[src/rtl/vend_dispenser.sv]
// Dispense back end: queues vend/change requests and drives the product motor
// and the coin hopper (4-phase eject/ack handshake with timeout).
module vend_dispenser #(
    parameter int FIFO_DEPTH   = 4,
    parameter int MOTOR_CYCLES = 8,
    parameter int ACK_TIMEOUT  = 255
) (
    input  logic       clk,
    input  logic       rst,
    input  logic       vend_in,
    input  logic [1:0] change_in,
    input  logic       hopper_ack,
    output logic       motor_on,
    output logic       coin_eject,
    output logic       busy,
    output logic       fifo_full,
    output logic       overflow,
    output logic       fault,
    output logic [7:0] coins_dispensed
);

    localparam int PTR_W   = (FIFO_DEPTH > 1) ? $clog2(FIFO_DEPTH) : 1;
    localparam int CNT_W   = PTR_W + 1;
    localparam int TMR_MAX = (MOTOR_CYCLES > ACK_TIMEOUT) ? MOTOR_CYCLES : ACK_TIMEOUT;
    localparam int TMR_W   = $clog2(TMR_MAX + 1);

    localparam logic [CNT_W-1:0] FIFO_FULL_CNT = CNT_W'(FIFO_DEPTH);
    localparam logic [TMR_W-1:0] MOTOR_LAST    = TMR_W'(MOTOR_CYCLES - 1);
    localparam logic [TMR_W-1:0] ACK_LAST      = TMR_W'(ACK_TIMEOUT - 1);

    typedef enum logic [2:0] {
        ST_IDLE     = 3'd0,
        ST_MOTOR    = 3'd1,
        ST_COIN_REQ = 3'd2,
        ST_COIN_REL = 3'd3,
        ST_FAULT    = 3'd4
    } state_t;

    state_t           state_q, state_d;
    logic [2:0]       mem_q [FIFO_DEPTH];
    logic [PTR_W-1:0] wr_ptr_q, rd_ptr_q;
    logic [CNT_W-1:0] count_q, count_d;
    logic [TMR_W-1:0] tmr_q, tmr_d;
    logic [1:0]       remaining_q, remaining_d;
    logic [7:0]       coins_q, coins_d;
    logic             motor_on_q, coin_eject_q, busy_q, fifo_full_q, overflow_q, fault_q;

    logic       req_valid_s;
    logic       fifo_empty_s;
    logic       fifo_full_s;
    logic       push_s;
    logic       pop_s;
    logic [2:0] head_s;
    logic       timed_s;

    assign req_valid_s  = vend_in | (change_in != 2'd0);
    assign fifo_empty_s = (count_q == CNT_W'(0));
    assign fifo_full_s  = (count_q == FIFO_FULL_CNT);
    assign head_s       = mem_q[rd_ptr_q];
    // A full FIFO still takes a request when the head leaves on the same edge.
    assign push_s       = req_valid_s & (~fifo_full_s | pop_s);
    assign timed_s      = (state_q == ST_MOTOR) | (state_q == ST_COIN_REQ) | (state_q == ST_COIN_REL);

    // Next-state, pop decision and coin bookkeeping.
    always_comb begin
        state_d     = state_q;
        remaining_d = remaining_q;
        coins_d     = coins_q;
        pop_s       = 1'b0;
        case (state_q)
            ST_IDLE: begin
                if (!fifo_empty_s) begin
                    pop_s       = 1'b1;
                    remaining_d = head_s[1:0];
                    state_d     = head_s[2] ? ST_MOTOR : ST_COIN_REQ;
                end else begin
                    state_d = ST_IDLE;
                end
            end
            ST_MOTOR: begin
                if (tmr_q == MOTOR_LAST) begin
                    state_d = (remaining_q != 2'd0) ? ST_COIN_REQ : ST_IDLE;
                end else begin
                    state_d = ST_MOTOR;
                end
            end
            ST_COIN_REQ: begin
                if (hopper_ack) begin
                    remaining_d = remaining_q - 2'd1;
                    coins_d     = coins_q + 8'd1;
                    state_d     = ST_COIN_REL;
                end else if (tmr_q == ACK_LAST) begin
                    state_d = ST_FAULT;
                end else begin
                    state_d = ST_COIN_REQ;
                end
            end
            ST_COIN_REL: begin
                if (!hopper_ack) begin
                    state_d = (remaining_q != 2'd0) ? ST_COIN_REQ : ST_IDLE;
                end else if (tmr_q == ACK_LAST) begin
                    state_d = ST_FAULT;
                end else begin
                    state_d = ST_COIN_REL;
                end
            end
            ST_FAULT: begin
                state_d = ST_FAULT;
            end
            default: begin
                state_d = ST_FAULT;
            end
        endcase
    end

    // Shared motor/handshake timer: restarts on every state change.
    always_comb begin
        if (timed_s && (state_d == state_q)) begin
            tmr_d = tmr_q + TMR_W'(1);
        end else begin
            tmr_d = '0;
        end
    end

    // FIFO occupancy update.
    always_comb begin
        case ({push_s, pop_s})
            2'b10:   count_d = count_q + CNT_W'(1);
            2'b01:   count_d = count_q - CNT_W'(1);
            default: count_d = count_q;
        endcase
    end

    // FSM, timer, FIFO pointers and registered outputs.
    always_ff @(posedge clk) begin
        if (rst) begin
            state_q      <= ST_IDLE;
            tmr_q        <= '0;
            remaining_q  <= 2'd0;
            coins_q      <= 8'd0;
            wr_ptr_q     <= '0;
            rd_ptr_q     <= '0;
            count_q      <= '0;
            motor_on_q   <= 1'b0;
            coin_eject_q <= 1'b0;
            busy_q       <= 1'b0;
            fifo_full_q  <= 1'b0;
            overflow_q   <= 1'b0;
            fault_q      <= 1'b0;
        end else begin
            state_q      <= state_d;
            tmr_q        <= tmr_d;
            remaining_q  <= remaining_d;
            coins_q      <= coins_d;
            wr_ptr_q     <= push_s ? wr_ptr_q + PTR_W'(1) : wr_ptr_q;
            rd_ptr_q     <= pop_s ? rd_ptr_q + PTR_W'(1) : rd_ptr_q;
            count_q      <= count_d;
            motor_on_q   <= (state_d == ST_MOTOR);
            coin_eject_q <= (state_d == ST_COIN_REQ);
            busy_q       <= (state_d != ST_IDLE) | (count_d != CNT_W'(0));
            fifo_full_q  <= (count_d == FIFO_FULL_CNT);
            overflow_q   <= overflow_q | (req_valid_s & ~push_s);
            fault_q      <= (state_d == ST_FAULT);
        end
    end

    // Request storage; entry is {vend, change}.
    always_ff @(posedge clk) begin
        if (rst) begin
            for (int i = 0; i < FIFO_DEPTH; i++) begin
                mem_q[i] <= 3'd0;
            end
        end else if (push_s) begin
            mem_q[wr_ptr_q] <= {vend_in, change_in};
        end else begin
            mem_q[wr_ptr_q] <= mem_q[wr_ptr_q];
        end
    end

    assign motor_on        = motor_on_q;
    assign coin_eject      = coin_eject_q;
    assign busy            = busy_q;
    assign fifo_full       = fifo_full_q;
    assign overflow        = overflow_q;
    assign fault           = fault_q;
    assign coins_dispensed = coins_q;

endmodule

[config.mk]
export PLATFORM = asap7
export DESIGN_NAME = vend_dispenser
export DESIGN_NICKNAME = d
export VERILOG_FILES = /design/src/rtl/vend_dispenser.sv
export SDC_FILE = /design/constraint.sdc
export NUM_CORES = 1
export LEC_CHECK = 0
export ABC_AREA = 1
export BUFFER_PORTS_ARGS = -buffer_cell BUFx2_ASAP7_75t_R
export CAP_MARGIN = 0
export CORE_UTILIZATION = 52
export CORNER = TC
export DETAILED_ROUTE_END_ITERATION = 8
export PLACE_DENSITY = 0.86
export SETUP_SLACK_MARGIN = 40.0
export SLEW_MARGIN = 0
export SYNTH_ARGS = -nofsm -noshare
export SYNTH_HDL_FRONTEND = slang
export SYNTH_SLANG_ARGS = --single-unit
[constraint.sdc]
# times in ps, capacitances in fF
create_clock -name clk -period 310 [get_ports clk]
set_input_delay 77.5 -clock clk [delete_from_list [all_inputs] [get_ports clk]]
set_output_delay 77.5 -clock clk [all_outputs]
set_load 1 [all_outputs]
==> After elaboration in Yosys (flattened, before gate mapping) <==
Memories as Yosys holds them, arrays and structs flattened. A register that Yosys moved wholly into a read port is not among the register bits.
Index checks and enable logic that the tools add are counted.
{ "op_classes": {"n_mux": 29, "n_reduce_logical": 13, "add_sub_neg": 7, "n_eq_ne": 16, "bitwise_logic": 12} }
{ "ops": {"columns": ["operator", "n"], "rows": [
  ["$mux 2", 9],
  ["$mux 3", 6],
  ["$add 8x1->8 const B", 2],
  ["$pmux 3 s4", 1],
  ["$mux 1", 11],
  ["$eq 3x2->1 const B", 3],
  ["$eq 3x3->1 const B", 3],
  ["$eq 8x3->1 const B", 1],
  ["$eq 8x8->1 const B", 1],
  ["$or 1x1->1", 7],
  ["$eq 3x1->1 const B", 2],
  ["$logic_not 3->1", 2],
  ["$pmux 3 s2", 1],
  ["$reduce_bool 2->1", 3],
  ["$reduce_bool 3->1", 2],
  ["$add 2x1->2 const B", 2],
  ["$ne 2x2->1 const B", 2],
  ["$pmux 2 s2", 1],
  ["$reduce_and 2->1", 2],
  ["$add 3x1->3 const B", 1],
  ["$eq 3x3->1", 1],
  ["$not 1->1", 3],
  ["$reduce_and 3->1", 1],
  ["$reduce_or 3->1", 1],
  ["other kinds (8)", 9]
]} }
{ "word_totals": {"regBits": 34, "mem_count": 1, "ramBits": 12, "in_bits": 6, "output_inout_bits": 14} }
{ "mem_list": {"columns": ["memory", "depth", "width", "rd", "rd_ports_with_merged_regs", "wr", "line_no", "text"], "rows": [
  ["mem_q", 4, 3, 1, 1, 4, "40", "logic [2:0] mem_q [FIFO_DEPTH];"]
]} }

==> Depth between registers and ports, before layout <==
Gate-level depths: netlist of the first run.
{ "logic_depth": {"ltp_word": 12, "mapped_depth": 11, "mapped_depth_nobuf": 10} }

==> Worst setup path after synthesis of the first run <==
OpenSTA, ideal clock, no wires.
{ "synth_path": {"path_type": "reg2reg", "start": "register state_q[1]", "end": "register busy_q, in the netlist busy", "arrival_time_ps": 275.9, "path_buffers": 0, "required_ps": 288.5, "slack_ps": 12.6, "setup_ps": 21.5, "stages_incl_launch_ff": 10, "synth_period_minus_slack_ps": 297.4, "path_cell_list": "DFFHQNx1 NAND2x1 NOR2x2 NAND2x2 INVx1 OAI21x1 XOR2x2 NAND2x1 NOR2x1 AOI21x1"} }
{ "synth_between": {"elab_chain_cells": 8} }
{ "synth_rtl": {"columns": ["item", "line_no", "text"], "rows": [
  ["start, declared", "39", "state_t state_q, state_d;"],
  ["start signal, assigned", "151", "state_q <= state_d;"],
  ["$logic_not 3->1", "70", "case (state_q)"],
  ["$mux 1", "70", null],
  ["$or 1x1->1", "61", "assign push_s = req_valid_s & (~fifo_full_s | pop_s);"],
  ["$and 1x1->1", "61", null],
  ["$eq 2x1->1 / $eq 2x2->1 (equally long branches)", "127", "case ({push_s, pop_s})"],
  ["$pmux 3 s2", "127", null],
  ["$reduce_bool 3->1", "160", "busy_q <= (state_d != ST_IDLE) | (count_d != CNT_W'(0));"],
  ["$or 1x1->1 *", "160", null],
  ["end signal, assigned", "160", null],
  ["end, declared", "46", "logic motor_on_q, coin_eject_q, busy_q, fifo_full_q, overflow_q, fault_q;"]
]} }
Mark *: on every way between the ends. The rest lies on a longest branch, timed or not.
A chain may end at the register's enable or synchronous reset.

==> Worst setup path in the final report of the first run <==
{ "layout_path": {"start": "register state_q[0]", "end": "register busy_q, in the netlist busy"} }
Same word-level chain as after synthesis.

==> summary.txt, run 1 <==
Multi-input logic area - 19.9 sq um
Leading post-synthesis cells by cell area - DFFHQNx1 (38%), NOR2x1 (9.5%), NAND2x1 (6.6%), INVx1 (4.6%), OAI21x1 (4.2%)
TritonCTS clock tree - done
I/O Pins - 20
Synth Instances - 281
Levels on crit path - 8
Reg power frac - 34.6%
RSZ-0062 raised after global routing - true
# fillers - 299
Total power - 0.000743 W
Final setup fails - 0
Hold-fix buffer count after cts - 0
Max Freq - 3.58 GHz
Crit-path max FO - 4
Worst Hold Class - primary input to register
Ys Warns - 1
Crit start category - register
CTS clk-pin slew, worst paths - 43 ps
Fin nets - 340
Post-synth ARST share - 0%
IO Port Bufs - 19
Initial Util - 53.6%
# DRC - 0
Clock share of power - 12.8%
Die Span X - 10.3 um
Post-synthesis sequential area ratio - 38.2%
Number of global-route vias before repair - 2358
Synth area leader - DFFHQNx1
Hold depth - 2
Max cap viols - 0
Post-DRT Antenna Nets - 0
Total inserted antenna cells - 0
Gr ovfl total - 0
Synth-to-layout area growth - 18.5%
CP Data Required Time - 357 ps
Final hold vios - 0
R2r worst-path depth - 8
Die height - 10.3 um
Maximum clock path buffer count - 2
Max incr delay on CP - 84 ps
Pwr per Cell Area - 17500 mW/mm^2
Final WL - 597 um
Syn Area/Cell - 0.128 sq um
CTS sink cnt - 47
Rel. slew slack - 80.9%
TNS Setup - 0 ps
Crit path max-delay family - simple AND/OR/NAND/NOR gates
Post-synth top flop - DFFHQNx1
Detailed Route Iter0 Violations - 31
Seq cells post-synth - 47
Pint - 0.000450 W
M2 wire length - 222 um
Status - complete, no violations
CTS Buf Count - 5
Via count - 2417
Crit path kind - register to register
Fin crit period - 280 ps
DR WL M4 - 36 um
Switching Fraction - 39.5%
Clk_skew - 5.73 ps
Dpl hpwl - 438 um
Combinational share of power - 52.6%
M3 wire length - 326 um
Area occupied by registers - 13.7 sq um
First-pass GRT wire length - 1010 um
Arr. time, crit path - 326 ps
Layout cell share with drive strength beyond 1 - 33.7%
DR WL/cell - 1.51 um
VDD IR max - 4.23 mV
Worst-Margin Slew - 61.0 ps
Fin. max-slew vios - 0
Switching Power - 0.000293 W
Final Wtd Congestion - 0.523
H-tree depth - 2
Tcrit/Tclk final - 90.2%
Row count - 30
Clk root buf - BUFx2
Die area - 106 sq um
Crit-path cells - BUFx6f > OR4x2 > OAI21x1 > NOR2x2 > BUFx3 > NAND3x1 > NOR2x1 > AOI21x1
Worst path bufs/invs - 2
Post-synth top area share - 38.2%
CP endpoint kind - register
Largest net degree at the start of global routing - 21
DR vias/cell - 6.12
Leak pwr - 38.5 nW
Mapped Area - 35.9 sq um
Slowest-stage cell, CP - DFFHQNx2
Unique masters post-synth - 27
Core Area - 66.9 sq um
Syn nets - 287
First-pass DRT Iterations - 2
Total Routing Usage GR - 7.14%
Worst skew pair latency - 57 ps
==> cell usage after synthesis, types with 2 or more instances <==
cell,instances
NAND3x1,7
INVx1,38
NAND2x1,27
OA21x2,7
OR2x2,2
BUFx3,3
BUFx2,3
OR3x1,12
AOI21x1,10
NAND2x2,3
NOR3x1,3
NOR2x2,3
AO22x1,3
OAI22x1,10
AND3x1,11
XNOR2x2,4
XOR2x2,6
NOR2x1,39
OAI21x1,13
AND2x2,12
INVx2,2
AO21x1,12
DFFHQNx1,47
==> metal layers <==
metal	vias up	global-route usage [%]	part of all wire, %
M1	1006	-	-
M2	1308	13.9	37
M3	85	16.4	55
M4	18	1.91	6.0
M5	0	2.02	2.0
M6	0	0	0
M7	-	0	0
==> metrics by stage <==
stage               instances  util [%]  cell area, sq um  setup slack (ps)  hold WS, ps
floorplan                 281         -              36.0              23.5         49.9
global placement          363      58.7              39.3              16.5         51.1
detailed placement        363      58.7              39.3              10.3         51.6
CTS                       387      62.3              41.7              35.1         39.6
global route              395      63.5              42.5              22.4         36.5
finish                    395      63.5              42.5              30.5         41.0
==> state kept, by name, indices dropped and copies added (netlist names), named ones only <==
signal and flops:
wr_ptr_q 2, count_q 3, overflow 1, remaining_q 2, mem_q 12, busy 1, fifo_full 1, state_q 2
coin_eject 1, fault 1, motor_on 1, rd_ptr_q 2, tmr_q 8, coins_dispensed 8
==> cell type report <==
class                      instances  share of cell area (%)
timing repair buffer              53                    10.5
clock buffer                       7                    1.61
inverter                          40                    4.36
tap                               60                    4.12
sequential                        47                    32.3
multi-input combinational        187                    46.9
clock inverter                     1                   0.172
==> power groups by stage <==
stage | Combinational, W | Clock (W) | Sequential, W
after floorplan | 0.000281 | 0 | 0.000264
after global placement | 0.000319 | 0 | 0.000268
after detailed placement | 0.000324 | 0 | 0.000269
after CTS | 0.000373 | 0.0000954 | 0.000257
after global routing | 0.000407 | 0.000100 | 0.000259
final | 0.000391 | 0.0000948 | 0.000257
==> worst register-to-register path, stage by stage (launching register included) <==
cell and delay, ps:
DFFHQNx2 84, BUFx6f 27, OR4x2 47, OAI21x1 26
NOR2x2 17, BUFx3 25, NAND3x1 16, NOR2x1 16
AOI21x1 13
==> final timing paths <==
| path | slack, ps | endpoint | from |
|---|---|---|---|
| worst max-delay path | 30 | busy$_SDFF_PP0_ | state_q[0]$_SDFF_PP0_ |
| worst min-delay path | 41 | mem_q[3][1]$_DFFE_PP_ | change_in[1] |
| worst max register to register | 30 | busy$_SDFF_PP0_ | state_q[0]$_SDFF_PP0_ |
| worst min register to register | 50 | mem_q[0][1]$_SDFFCE_PN0P_ | mem_q[0][1]$_SDFFCE_PN0P_ |
==> placed cells by master (no fill, tap or decap), types with 6 or more instances in the layout <==
master	count
BUFx2	24
OAI21x1	13
NOR2x1	39
NAND2x2	6
INVx1	34
OA21x2	7
AOI21x1	10
NAND3x1	7
OR3x1	10
NAND2x1	24
OAI22x1	10
DFFHQNx1	46
AND2x2	12
BUFx3	32
AND3x1	11
AO21x1	12
XOR2x2	6
==> repair_timing <==
action	CTS	global route
endpoints found under the setup margin	26	25
gates cloned	0	0
resized for setup	6	3
pin swaps	16	15
setup buffers	16	8
==> kinds of logic (layout without fill, tap and decap cells) <==
logic type                Yosys count  after routing  share of synthesized area (%)
and+or+nand+nor                   121            121                           32.7
AOI/OAI and AO/OA                  56             56                           17.9
DFF                                47             47                           38.2
buffers and inverters              47            101                           6.71
xor gates and xnor gates           10             10                           4.47
No activity file was read; power rests on OpenSTA's default activity.
==> run 2: changes to the inputs <==
--- a/config.mk
+++ b/config.mk
@@ -8,10 +8,12 @@
 export ABC_AREA = 1
 export BUFFER_PORTS_ARGS = -buffer_cell BUFx2_ASAP7_75t_R
 export CAP_MARGIN = 0
+export CORE_MARGIN = 0.5
 export CORE_UTILIZATION = 52
 export CORNER = TC
+export CTS_BUF_LIST = BUFx4_ASAP7_75t_R
 export DETAILED_ROUTE_END_ITERATION = 8
-export PLACE_DENSITY = 0.86
+export PLACE_DENSITY = 0.83
 export SETUP_SLACK_MARGIN = 40.0
 export SLEW_MARGIN = 0
 export SYNTH_ARGS = -nofsm -noshare
==> constraint.sdc (replaced) <==
# times in ps, capacitances in fF
create_clock -name clk -period 360 [get_ports clk]
set_input_delay 90 -clock clk [delete_from_list [all_inputs] [get_ports clk]]
set_output_delay 90 -clock clk [all_outputs]
set_load 1 [all_outputs]
==> run 2 against run 1 <==
Sequential share of layout area increased by 2.7 points; register-to-register slack improved by 21 ps; via count down 8.9%; highest routed layer unchanged.
==> summary.txt, run 2 (synthesis gave the netlist of run 1 again) <==
Status - complete, no violations (unchanged)
Max Freq - 3.24 GHz (was 3.58 GHz)
Core Area - 66.9 sq um (unchanged)
CTS sink cnt - 47 (unchanged)
Final WL - 512 um (was 597 um)
Worst-Margin Slew - 88.8 ps (was 61.0 ps)
Slowest-stage cell, CP - DFFHQNx2 (unchanged)
Row count - 30 (unchanged)
Worst Hold Class - register to register (was primary input to register)
CP Launch Point - state_q[1]$_SDFF_PP0_ (was state_q[0]$_SDFF_PP0_)
Clk_skew - 3.52 ps (was 5.73 ps)
CP most frequent cell - NAND2x1
TNS Setup - 0 ps (unchanged)
Final hold vios - 0 (unchanged)
Initial Util - 53.6% (unchanged)
M2 wire length - 214 um (was 222 um)
IO Port Bufs - 19 (unchanged)
DR WL/cell - 1.41 um (was 1.51 um)
CTS clk-pin slew, worst paths - 27 ps (was 43 ps)
Crit-path max FO - 8 (was 4)
Hold Slack - 50.8 ps (was 41.0 ps)
Final setup fails - 0 (unchanged)
First-pass DRT Iterations - 2 (unchanged)
# DRC - 0 (unchanged)
TritonCTS clock tree - done (unchanged)
Worst path bufs/invs - 1 (was 2)
VDD IR max - 2.94 mV (was 4.23 mV)
DR WL M4 - 21 um (was 36 um)
Worst reg2reg startpoint - state_q[1]$_SDFF_PP0_ (was state_q[0]$_SDFF_PP0_)
Gr ovfl total - 0 (unchanged)
CP endpoint kind - register (unchanged)
Most frequent cells in the layout - DFFHQNx1 (45), NOR2x1 (39), INVx1 (38) (was DFFHQNx1 (46), NOR2x1 (39), INVx1 (34))
First-pass GRT wire length - 864 um (was 1010 um)
CTS Buf Count - 5 (unchanged)
Hold-fix buffer count after cts - 0 (unchanged)
Flip-flop count of the largest register after layout - 12 (unchanged)
Detailed Route Iter0 Violations - 31 (unchanged)
H-tree depth - 2 (unchanged)
Crit start category - register (unchanged)
R2r worst-path depth - 9 (was 8)
Worst R2R Setup Slack - 51 ps (was 30 ps)
Max incr delay on CP - 76 ps (was 84 ps)
Crit path kind - register to register (unchanged)
Tcrit/Tclk final - 85.8% (was 90.2%)
Rel. slew slack - 72.2% (was 80.9%)
Layout cell share with drive strength beyond 1 - 24.1% (was 33.7%)
Final Wtd Congestion - 0.520 (was 0.523)
Pwr per Cell Area - 14300 mW/mm^2 (was 17500 mW/mm^2)
Max cap viols - 0 (unchanged)
Post-DRT Antenna Nets - 0 (unchanged)
Total Routing Usage GR - 7.65% (was 7.14%)
Largest net degree at the start of global routing - 21 (unchanged)
CP Data Required Time - 404 ps (was 357 ps)
Levels on crit path - 9 (was 8)
Maximum clock path buffer count - 2 (unchanged)
Critical Path Sink - busy$_SDFF_PP0_ (unchanged)
Via count - 2202 (was 2417)
Number of global-route vias before repair - 2120 (was 2358)
Reg2reg end - busy$_SDFF_PP0_ (unchanged)
Most common cell after layout, fill and taps aside - DFFHQNx1 (unchanged)
Crit path max-delay family - simple AND/OR/NAND/NOR gates (unchanged)
Clk root buf - BUFx4 (was BUFx2)
Fin nets - 308 (was 340)
Leak pwr - 32.7 nW (was 38.5 nW)
Die height - 9.30 um (was 10.3 um)
DR vias/cell - 6.07 (was 6.12)
Most flops, register - mem_q (unchanged)
Fin crit period - 309 ps (was 280 ps)
Die Span X - 9.30 um (was 10.3 um)
Fin. max-slew vios - 0 (unchanged)
I/O Pins - 20 (unchanged)
Worst skew pair latency - 57 ps (about the same)
Synth-to-layout area growth - 9.52% (was 18.5%)
Total inserted antenna cells - 0 (unchanged)
Crit-path cells - NAND2x1 > NOR2x2 > NAND2x2 > INVx1 > OAI21x1 > XOR2x2 > NAND2x1 > NOR2x1 > AOI21x1 (was BUFx6f > OR4x2 > OAI21x1 > NOR2x2 > BUFx3 > NAND3x1 > NOR2x1 > AOI21x1)
# fillers - 371 (was 299)
M3 wire length - 268 um (was 326 um)
Die area - 86.5 sq um (was 106 sq um)
Arr. time, crit path - 353 ps (was 326 ps)
Dpl hpwl - 407 um (was 438 um)
RSZ-0062 raised after global routing - false (was true)
-- run 2: metrics by stage --
step	worst slack (ps)	area, sq um	utilization, %	power [W]	cells
after floorplan	56.8	35.9	-	0.000468	281
after global placement	40.7	38.4	57.5	0.000484	354
after detailed placement	37.9	38.4	57.5	0.000487	354
after CTS	46.4	39.1	58.5	0.000559	362
after global routing	40.3	39.3	58.7	0.000581	363
final	51.3	39.3	58.7	0.000560	363
-- run 2: layout make-up --
class                           instances  area (sq um)  share of cell area, %
Timing Repair Buffer                   21          1.56                   3.97
Multi-Input combinational cell        187          19.7                   50.3
Sequential cell                        47          13.7                   35.0
Clock buffer                            5         0.510                   1.30
Clock inverter                          3         0.190                  0.483
Tap cell                               60          1.75                   4.46
Inverter                               40          1.78                   4.53
-- run 2: worst min-delay path by stage --
| stage | from | end | cells after the start |
|---|---|---|---|
| CTS | mem_q[0][0]$_SDFFCE_PN0P_ | mem_q[0][0]$_SDFFCE_PN0P_ | 1 |
| global placement | mem_q[0][0]$_SDFFCE_PN0P_ | mem_q[0][0]$_SDFFCE_PN0P_ | 1 |
| floorplan | mem_q[0][0]$_SDFFCE_PN0P_ | mem_q[0][0]$_SDFFCE_PN0P_ | 1 |
| detailed placement | mem_q[0][0]$_SDFFCE_PN0P_ | mem_q[0][0]$_SDFFCE_PN0P_ | 1 |
| finish | mem_q[0][0]$_SDFFCE_PN0P_ | mem_q[0][0]$_SDFFCE_PN0P_ | 1 |
| global route | mem_q[0][0]$_SDFFCE_PN0P_ | mem_q[0][0]$_SDFFCE_PN0P_ | 1 |
-- run 2: power by group --
| part | total (W) | switching, W | internal [W] | leakage [nW] |
|---|---|---|---|---|
| logic | 0.000250 | 0.000148 | 0.000102 | 21.4 |
| clock network | 0.0000782 | 0.0000502 | 0.0000279 | 0.776 |
| registers | 0.000232 | 0.0000303 | 0.000201 | 10.5 |
| total | 0.000560 | 0.000229 | 0.000332 | 32.7 |
-- run 2: per-layer routing --
| metal | track usage, % | vias to the layer above | part of all wire (%) |
|---|---|---|---|
| M2 | 17.0 | 1191 | 42 |
| M3 | 16.3 | 57 | 52 |
| M5 | 1.86 | 0 | 1.4 |
| M4 | 1.79 | 12 | 4.1 |
| M6 | 0 | 0 | 0 |
| M1 | - | 942 | - |
| M7 | 0 | - | 0 |
-- run 2: what timing repair did --
action / 4_1_cts / 5_1_grt
gates resized for setup: 0 / 2
endpoints found under the setup margin: 0 / 9
setup buffers: 0 / 1
hold endpoints to repair: 0 / 0
-- run 2: worst reg2reg max path, stage by stage (launching register included) --
cell,delay [ps]
DFFHQNx2,76
NAND2x1,33
NOR2x2,25
NAND2x2,30
INVx1,27
OAI21x1,24
XOR2x2,34
NAND2x1,20
NOR2x1,14
AOI21x1,13
==> run 3: changes to the inputs <==
--- a/config.mk
+++ b/config.mk
@@ -11,7 +11,7 @@
 export CORE_MARGIN = 0.5
 export CORE_UTILIZATION = 52
 export CORNER = TC
-export CTS_BUF_LIST = BUFx4_ASAP7_75t_R
+export CTS_BUF_LIST = BUFx8_ASAP7_75t_R
 export DETAILED_ROUTE_END_ITERATION = 8
 export PLACE_DENSITY = 0.83
 export SETUP_SLACK_MARGIN = 40.0
==> run 3 against run 2 <==
Die area stayed put; cell count stayed put; worst hold slack better by 0.27 ps; register-to-register slack hardly changed; cell area is 1.4% higher; first-iteration DRC count is 3.2% higher; sequential share of layout area is 0.47 points lower; largest cell class unchanged.
==> summary.txt, run 3 (synthesis gave the netlist of run 1 again) <==
Crit path kind - register to register (unchanged)
Crit-path max FO - 8 (unchanged)
Worst-Margin Slew - 63.2 ps (was 88.8 ps)
Clk_skew - 3.30 ps (was 3.52 ps)
Area occupied by registers - 13.7 sq um (unchanged)
Detailed Route Iter0 Violations - 32 (was 31)
CP most frequent cell - NAND2x1 (unchanged)
Arr. time, crit path - 344 ps (was 353 ps)
VDD IR max - 3.88 mV (was 2.94 mV)
CTS Buf Count - 5 (unchanged)
CTS clk-pin slew, worst paths - 18 ps (was 27 ps)
Fin crit period - 308 ps (was 309 ps)
RSZ-0062 raised after global routing - false (unchanged)
Rel. slew slack - 80.2% (was 72.2%)
Worst skew pair latency - 49 ps (was 57 ps)
Synth-to-layout area growth - 11.0% (was 9.52%)
Via count - 2199 (was 2202)
Largest net degree at the start of global routing - 21 (unchanged)
Die area - 86.5 sq um (unchanged)
CP endpoint kind - register (unchanged)
Max Freq - 3.25 GHz (was 3.24 GHz)
Fin nets - 308 (unchanged)
CTS sink cnt - 47 (unchanged)
IO Port Bufs - 19 (unchanged)
Fin. max-slew vios - 0 (unchanged)
Slowest-stage cell, CP - DFFHQNx2 (unchanged)
H-tree depth - 2 (unchanged)
Pwr per Cell Area - 14900 mW/mm^2 (was 14300 mW/mm^2)
Final WL - 515 um (was 512 um)
Number of global-route vias before repair - 2102 (was 2120)
Flip-flop count of the largest register after layout - 12 (unchanged)
Max cap viols - 0 (unchanged)
Die height - 9.30 um (unchanged)
Total inserted antenna cells - 0 (unchanged)
Initial Util - 53.6% (unchanged)
I/O Pins - 20 (unchanged)
Dpl hpwl - 407 um (unchanged)
Core Area - 66.9 sq um (unchanged)
Final Wtd Congestion - 0.520 (unchanged)
Final hold vios - 0 (unchanged)
Max incr delay on CP - 74 ps (was 76 ps)
Tcrit/Tclk final - 85.6% (was 85.8%)
Die Span X - 9.30 um (unchanged)
Maximum clock path buffer count - 2 (unchanged)
Worst Hold Class - register to register (unchanged)
Final core occ - 59.5% (was 58.7%)
Most common cell after layout, fill and taps aside - DFFHQNx1 (unchanged)
Total Routing Usage GR - 7.70% (was 7.65%)
Crit start category - register (unchanged)
Crit-path cells - NAND2x1 > NOR2x2 > NAND2x2 > INVx1 > OAI21x1 > XOR2x2 > NAND2x1 > NOR2x1 > AOI21x1 (unchanged)
DR WL/cell - 1.42 um (was 1.41 um)
# fillers - 369 (was 371)
TNS Setup - 0 ps (unchanged)
CP Data Required Time - 396 ps (was 404 ps)
Post-DRT Antenna Nets - 0 (unchanged)
TritonCTS clock tree - done (unchanged)
DR vias/cell - 6.06 (was 6.07)
Multi-input logic area - 19.7 sq um (unchanged)
First-pass DRT Iterations - 2 (unchanged)
Clk root buf - BUFx8 (was BUFx4)
Status - complete, no violations (unchanged)
Most frequent cells in the layout - DFFHQNx1 (45), NOR2x1 (39), INVx1 (38) (unchanged)
Leak pwr - 33.7 nW (was 32.7 nW)
Hold-fix buffer count after cts - 0 (unchanged)
# DRC - 0 (unchanged)
Gr ovfl total - 0 (unchanged)
Layout cell share with drive strength beyond 1 - 24.1% (unchanged)
First-pass GRT wire length - 866 um (was 864 um)
Most flops, register - mem_q (unchanged)
Final setup fails - 0 (unchanged)
Row count - 30 (unchanged)
run 3: power breakdown:
part	internal, W	switching [W]
clock	0.0000586	0.0000519
combinational	0.000103	0.000148
sequential	0.000203	0.0000305
total	0.000364	0.000231
run 3: metrics by stage:
stage	hold WS [ps]	power [W]	area, sq um	worst slack (ps)	cells
4_1_cts	51.5	0.000593	39.6	48.6	362
6_report	51.1	0.000595	39.8	51.9	363
3_5_place_dp	51.5	0.000487	38.4	37.9	354
5_1_grt	52.1	0.000614	39.8	40.9	363
2_1_floorplan	49.9	0.000468	35.9	56.8	281
3_3_place_gp	52.1	0.000484	38.4	40.7	354
run 3: cell type report:
class / count / area share, %
inverters: 40 / 4.47
clock inverters: 2 / 0.330
multi-input cells: 187 / 49.6
well taps: 60 / 4.40
flip-flops and latches: 47 / 34.5
clock buffers: 6 / 2.64
repair buffers: 21 / 4.07
run 3: metal layers:
metal | share of wire (%) | up-vias | GRT usage, % | wire length (um)
M1 | - | 942 | - | -
M2 | 42 | 1187 | 17.4 | 215
M3 | 52 | 55 | 16.1 | 268
M4 | 4.5 | 15 | 1.93 | 23
M5 | 1.6 | 0 | 1.86 | 8
M6 | 0 | 0 | 0 | 0
M7 | 0 | - | 0 | 0
run 3: final timing paths:
check                       startpoint                        end  slack [ps]  depth (start not counted)
min          mem_q[0][0]$_SDFFCE_PN0P_  mem_q[0][0]$_SDFFCE_PN0P_          51                          1
max              state_q[1]$_SDFF_PP0_            busy$_SDFF_PP0_          52                          9
max reg2reg      state_q[1]$_SDFF_PP0_            busy$_SDFF_PP0_          52                          9
min reg2reg  mem_q[0][0]$_SDFFCE_PN0P_  mem_q[0][0]$_SDFFCE_PN0P_          51                          1
run 3: what timing repair did:
item,CTS,global route
resized for setup,0,2
setup buffers,0,1
setup endpoints to repair,0,9
run 3: critical path, delay by kind of cell, from the launching register on:
kind	cells	cell delay [ps]
DFF	1	74
xor gates and xnor gates	1	34
and+or+nand+nor	5	122
AOI/OAI and AO/OA	2	37
buffers and inverters	1	27
